`config.mk`:
```
export PLATFORM = asap7
export DESIGN_NAME = imm_encoder_flat
export DESIGN_NICKNAME = d
export VERILOG_FILES = /design/src/rtl/imm_encoder_pkg.sv /design/src/rtl/imm_encoder_if.sv /design/src/rtl/imm_encoder_rot_fit_check.sv /design/src/rtl/imm_encoder.sv /design/src/flat_wrapper.sv
export SDC_FILE = /design/constraint.sdc
export NUM_CORES = 1
export LEC_CHECK = 0
export BUFFER_PORTS_ARGS = -buffer_cell BUFx2_ASAP7_75t_R
export CORE_ASPECT_RATIO = 0.75
export CORE_UTILIZATION = 55
export CORNER = TC
export CTS_CLUSTER_SIZE = 14
export DETAILED_ROUTE_END_ITERATION = 7
export GPL_ROUTABILITY_DRIVEN = 0
export PLACE_DENSITY_LB_ADDON = 0.3
export SETUP_SLACK_MARGIN = 30.0
export SKIP_CTS_REPAIR_TIMING = 1
export SYNTH_ARGS = -nofsm -noshare
export SYNTH_HDL_FRONTEND = slang
export SYNTH_SLANG_ARGS = --single-unit
```
`constraint.sdc`:
```
# times in ps, capacitances in fF
create_clock -name clk -period 430 [get_ports clk]
set_input_delay 43 -clock clk [delete_from_list [all_inputs] [get_ports clk]]
set_output_delay 43 -clock clk [all_outputs]
set_load 1 [all_outputs]
```
`src/rtl/imm_encoder_pkg.sv`:
```
// Shared types and constants for the rotated-immediate encoder and operand shifter.
package imm_encoder_pkg;

    localparam int unsigned DATA_W      = 32;
    localparam int unsigned ROT_W       = 4;
    localparam int unsigned IMM8_W      = 8;
    localparam int unsigned SHAMT_W     = 5;
    localparam int unsigned IMM_FIELD_W = 12;

    localparam logic [ROT_W-1:0] ROT_LAST = 4'd15;

    typedef enum logic [1:0] {
        IDLE,
        SEARCH,
        DONE
    } enc_state_e;

    // Rotation field counts in units of two bit positions.
    function automatic logic [SHAMT_W-1:0] rot_amount(input logic [ROT_W-1:0] rot);
        return {rot, 1'b0};
    endfunction

endpackage

```
`src/rtl/imm_encoder_if.sv`:
```
// Request/result bundle between the assembler/loader and the immediate encoder.
interface imm_encoder_if;
    import imm_encoder_pkg::*;

    logic                   start;
    logic [DATA_W-1:0]      value;
    logic                   busy;
    logic                   done;
    logic                   found;
    logic                   inverted;
    logic [IMM_FIELD_W-1:0] data12Out;

    modport master (
        output start, value,
        input  busy, done, found, inverted, data12Out
    );

    modport slave (
        input  start, value,
        output busy, done, found, inverted, data12Out
    );

endinterface

```
`src/rtl/imm_encoder_rot_fit_check.sv`:
```
// Checks whether data fits an 8-bit immediate once rotated left by 2*rot.
module imm_encoder_rot_fit_check
    import imm_encoder_pkg::*;
(
    input  logic [DATA_W-1:0] data,
    input  logic [ROT_W-1:0]  rot,
    output logic              hit,
    output logic [IMM8_W-1:0] imm8
);

    logic [2*DATA_W-1:0] dbl;
    logic [DATA_W-1:0]   cand;

    // Rotate-left taken from the upper half of a doubled word.
    assign dbl  = {data, data} << rot_amount(rot);
    assign cand = dbl[2*DATA_W-1:DATA_W];
    assign hit  = (cand[DATA_W-1:IMM8_W] == '0);
    assign imm8 = cand[IMM8_W-1:0];

endmodule

```
`src/rtl/imm_encoder.sv`:
```
// Searches one rotation per cycle for a direct or complemented ARM rotated-immediate encoding.
module imm_encoder
    import imm_encoder_pkg::*;
(
    input  logic        clk,
    input  logic        reset,
    imm_encoder_if.slave bus
);

    enc_state_e             state_q, state_d;
    logic [ROT_W-1:0]       rot_q, rot_d;
    logic [DATA_W-1:0]      val_q, val_d;
    logic                   pend_q, pend_d;
    logic [IMM_FIELD_W-1:0] rec_q, rec_d;
    logic                   busy_q, busy_d;
    logic                   done_q, done_d;
    logic                   found_q, found_d;
    logic                   inv_q, inv_d;
    logic [IMM_FIELD_W-1:0] data_q, data_d;

    logic                   dir_hit, inv_hit;
    logic [IMM8_W-1:0]      dir_imm, inv_imm;

    imm_encoder_rot_fit_check u_fit_direct (
        .data (val_q),
        .rot  (rot_q),
        .hit  (dir_hit),
        .imm8 (dir_imm)
    );

    imm_encoder_rot_fit_check u_fit_inverted (
        .data (~val_q),
        .rot  (rot_q),
        .hit  (inv_hit),
        .imm8 (inv_imm)
    );

    always_ff @(posedge clk or posedge reset) begin
        if (reset) begin
            state_q <= IDLE;
            rot_q   <= '0;
            val_q   <= '0;
            pend_q  <= 1'b0;
            rec_q   <= '0;
            busy_q  <= 1'b0;
            done_q  <= 1'b0;
            found_q <= 1'b0;
            inv_q   <= 1'b0;
            data_q  <= '0;
        end else begin
            state_q <= state_d;
            rot_q   <= rot_d;
            val_q   <= val_d;
            pend_q  <= pend_d;
            rec_q   <= rec_d;
            busy_q  <= busy_d;
            done_q  <= done_d;
            found_q <= found_d;
            inv_q   <= inv_d;
            data_q  <= data_d;
        end
    end

    always_comb begin
        state_d = state_q;
        rot_d   = rot_q;
        val_d   = val_q;
        pend_d  = pend_q;
        rec_d   = rec_q;
        busy_d  = busy_q;
        done_d  = 1'b0;
        found_d = found_q;
        inv_d   = inv_q;
        data_d  = data_q;

        unique case (state_q)
            IDLE: begin
                if (bus.start) begin
                    val_d   = bus.value;
                    rot_d   = '0;
                    pend_d  = 1'b0;
                    rec_d   = '0;
                    found_d = 1'b0;
                    inv_d   = 1'b0;
                    data_d  = '0;
                    busy_d  = 1'b1;
                    state_d = SEARCH;
                end
            end
            SEARCH: begin
                if (dir_hit) begin
                    data_d  = {rot_q, dir_imm};
                    found_d = 1'b1;
                    inv_d   = 1'b0;
                    done_d  = 1'b1;
                    state_d = DONE;
                end else begin
                    // Keep only the first (smallest rotation) complement hit.
                    if (inv_hit && !pend_q) begin
                        pend_d = 1'b1;
                        rec_d  = {rot_q, inv_imm};
                    end
                    if (rot_q == ROT_LAST) begin
                        if (pend_q || inv_hit) begin
                            found_d = 1'b1;
                            inv_d   = 1'b1;
                            data_d  = pend_q ? rec_q : {rot_q, inv_imm};
                        end
                        done_d  = 1'b1;
                        state_d = DONE;
                    end else begin
                        rot_d = rot_q + 4'd1;
                    end
                end
            end
            DONE: begin
                busy_d  = 1'b0;
                state_d = IDLE;
            end
            default: state_d = IDLE;
        endcase
    end

    assign bus.busy      = busy_q;
    assign bus.done      = done_q;
    assign bus.found     = found_q;
    assign bus.inverted  = inv_q;
    assign bus.data12Out = data_q;

endmodule

```
`src/flat_wrapper.sv`:
```
// flat-port wrapper written by rule: the top's interface ports become plain ports
module imm_encoder_flat import imm_encoder_pkg::*;
  (clk, reset, bus_start, bus_value, bus_busy, bus_done, bus_found, bus_inverted, bus_data12Out);
  imm_encoder_if bus_i ();
  input  logic clk;
  input  logic reset;
  input wire logic [$bits(bus_i.start)-1:0] bus_start;
  input wire logic [$bits(bus_i.value)-1:0] bus_value;
  output wire logic [$bits(bus_i.busy)-1:0] bus_busy;
  output wire logic [$bits(bus_i.done)-1:0] bus_done;
  output wire logic [$bits(bus_i.found)-1:0] bus_found;
  output wire logic [$bits(bus_i.inverted)-1:0] bus_inverted;
  output wire logic [$bits(bus_i.data12Out)-1:0] bus_data12Out;
  assign bus_i.start = bus_start;
  assign bus_i.value = bus_value;
  assign bus_busy = bus_i.busy;
  assign bus_done = bus_i.done;
  assign bus_found = bus_i.found;
  assign bus_inverted = bus_i.inverted;
  assign bus_data12Out = bus_i.data12Out;
  imm_encoder u_core (.clk(clk), .reset(reset), .bus(bus_i));
endmodule
```
==> flow_metrics.env <==
export IMPL_status="complete, but fails checks"
export IMPL_violations="negative setup slack"
export IMPL_maxCapViolations=0
export IMPL_layout_commonest_cell="OA21x2"
export IMPL_worst_ep_required_time_ps=488
export IMPL_path_clk_slew_ps=25
export IMPL_io_pins=51
export IMPL_cts_made_buffers=9
export IMPL_slowest_stage="DFFASRHQNx1"
export IMPL_drive_gt1_share_pct=45.2
export IMPL_cpPeakStageDelay_ps=66
export IMPL_coreArea_um2=149
export IMPL_clock_fmax_mhz=2070
export IMPL_port_buffers=50
export IMPL_tritoncts="done"
export IMPL_hp_class="in2reg"
export IMPL_p_total_mw=2.11
export IMPL_clockBufferDepth=2
export IMPL_n_antenna_cell=0
export IMPL_reg2reg_from="u_core.rot_q[1]"
export IMPL_wl_m3_um=891
export IMPL_wire_per_inst_um=2.13
export IMPL_vias=7109
export IMPL_async_flop_share_pct=100
export IMPL_wl_m4_um=255
export IMPL_grt_ovfl_total=0
export IMPL_grt_pass1_vias=6289
export IMPL_fillers=848
export IMPL_power_leakage_nw=71.7
export IMPL_clk_latency_ps=65
export IMPL_rsz0062_at_grt="true"
export IMPL_final_nets=842
export IMPL_syn_area_um2=83.2
export IMPL_timing_final_ws_setup_ps=-53.2
export IMPL_worst_path_buf_inv=3
export IMPL_pre_cts_slack_ps=-44.3
export IMPL_fp_dieW_um=16.2
export IMPL_netlist_instances=668
export IMPL_min_period_ps=483
export IMPL_multi_input_area_um2=50.4
export IMPL_critical_path_arrival_ps=541
export IMPL_cp_end_kind="register"
export IMPL_dp_hpwl_um=1480
export IMPL_routed_wl_um=1890
export IMPL_worstPathMaxFanout=17
export IMPL_routed_top_layer="M5"
export IMPL_wl_m2_um=702
export IMPL_synth_cell_types=34
export IMPL_grt_use_total_pct=11.2
export IMPL_crit_family="simple AND/OR/NAND/NOR gates"
export IMPL_rows=39
export IMPL_htreeDepth=3
export IMPL_placed_cells=873
export IMPL_die_area_um2=205
export IMPL_synthToLayoutAreaGrowth_pct=15.4
export IMPL_crit_path_start="u_core.rot_q[1]"
export IMPL_fin_skew_ps=4.73
export IMPL_ys_seq_area_share_pct=30.5
export IMPL_slew_headroom_pct=30.0
export IMPL_power_density_nw_per_um2=21900
export IMPL_drt_initial_drc_count=265
export IMPL_hp_start="bus_value[12]"
export IMPL_ys_flop_type="DFFASRHQNx1"
export IMPL_initial_core_util_pct=55.9
export IMPL_dieHeight_um=12.7
export IMPL_worst_setup_path_start_kind="register"
export IMPL_drt_pass1_iter_count=4
export IMPL_crit_top_cell="BUFx6f"
export IMPL_post_route_period_util_pct=112
export IMPL_ant_nets=0
export IMPL_register_area_um2=25.4
export IMPL_hold_viol_final=0
export IMPL_drc_errors=0
export IMPL_ir_worst_vdd_v=0.00591
export IMPL_critPathKind="reg2reg"
export IMPL_clock_sinks=67
export IMPL_ys_warn_count=1
export IMPL_tightest_slew_ps=224
export IMPL_grt_pass1_wl_um=3040
export IMPL_instances_no_fill=890
export IMPL_ys_seq_elements=67
export IMPL_crit_chain="BUFx6f, BUFx6f, NAND2x1, OA211x2, OR3x1, AND3x1, OR4x1, OR5x1, OR5x1, NAND2x1, NOR2x1, BUFx6f, OA33x2"
export IMPL_setup_viol=33
export IMPL_syn_area_per_cell_um2=0.125
export IMPL_slew_violations=0
export IMPL_cts_root_buf="BUFx4"
export IMPL_viasPerCell=7.99
export IMPL_grt_max_degree=49
export IMPL_final_cell_mix="72 x OA21x2, 67 x DFFASRHQNx1, 67 x TIEHIx1"
==> sequential cells by signal, indices dropped and copies added, names as in the netlist <==
name                  cells
u_core.val_q             32
u_core.bus.data12Out     12
u_core.rec_q             12
u_core.rot_q              4
u_core.state_q            2
u_core.bus.busy           1
u_core.bus.done           1
u_core.bus.found          1
u_core.bus.inverted       1
u_core.pend_q             1
==> per-layer routing <==
layer,global-route usage [%],vias to the layer above
M1,-,2617
M2,28.5,3866
M3,21.0,576
M4,2.98,50
M5,2.45,0
M6,0,0
M7,0,-
==> tightest hold or removal path, stage by stage <==
cell and delay (ps):
BUFx2 15, OR2x2 21, OA21x2 16
==> cell usage after synthesis, types with 11 or more instances <==
| cell | number | share of area [%] |
|---|---|---|
| OR3x1 | 50 | 5.3 |
| NAND2x1 | 43 | 4.5 |
| OA211x2 | 66 | 9.3 |
| OR2x2 | 47 | 4.9 |
| NOR2x1 | 11 | 1.2 |
| AO22x1 | 12 | 1.9 |
| INVx1 | 60 | 3.2 |
| BUFx2 | 44 | 3.9 |
| AND3x1 | 34 | 3.6 |
| AND2x2 | 30 | 3.2 |
| OA21x2 | 72 | 8.8 |
| OAI21x1 | 12 | 1.7 |
| DFFASRHQNx1 | 67 | 31 |
| AO21x1 | 34 | 3.6 |
==> final cells by class <==
type | instances | area share, %
Timing Repair Buffer | 117 | 10.9
Clock buffer | 12 | 1.59
Clock inverter | 4 | 0.364
Tap cell | 78 | 2.37
Sequential cell | 67 | 26.4
Inverter | 60 | 2.75
Tie cell | 67 | 3.05
Multi-Input combinational cell | 485 | 52.5
==> stage by stage <==
step                      area [um^2]  hold slack, ps  setup TNS [ps]  util (%)
after global routing             96.1            8.35           -1739      64.5
after floorplan                  86.6            56.3            -964         -
final                            96.1            12.2           -1391      64.5
after detailed placement         94.0            59.9           -1150      63.1
after global placement           94.0            58.5            -992      63.1
after CTS                        95.9            11.0           -1317      64.4
==> power breakdown <==
part / total, mW / internal, mW / switching, mW
logic: 1.58 / 0.827 / 0.756
clock network: 0.144 / 0.0712 / 0.0725
registers: 0.380 / 0.314 / 0.0662
==> path summary, 6_finish.rpt <==
path	end	slack (ps)	cells past startpoint
setup / recovery	u_core.bus.data12Out[10]	-53	13
hold / removal	u_core.val_q[12]	12	3
setup reg to reg	u_core.bus.data12Out[10]	-53	13
hold reg to reg	u_core.bus.inverted	59	1
max in group asynchronous	u_core.val_q[30]	288	3
min in group asynchronous	u_core.rec_q[10]	20	2
==> cell families (layout without fill, tap and decap cells) <==
family	count (synthesis)	in the layout	synth area share [%]
other	1	67	0.0526
AND/OR/NAND/NOR	247	247	27.2
buffers and inverters	115	193	8.83
flip-flops	67	67	30.5
AO/OA/AOI/OAI	238	238	33.4
Power figures use the tool's default switching activity.
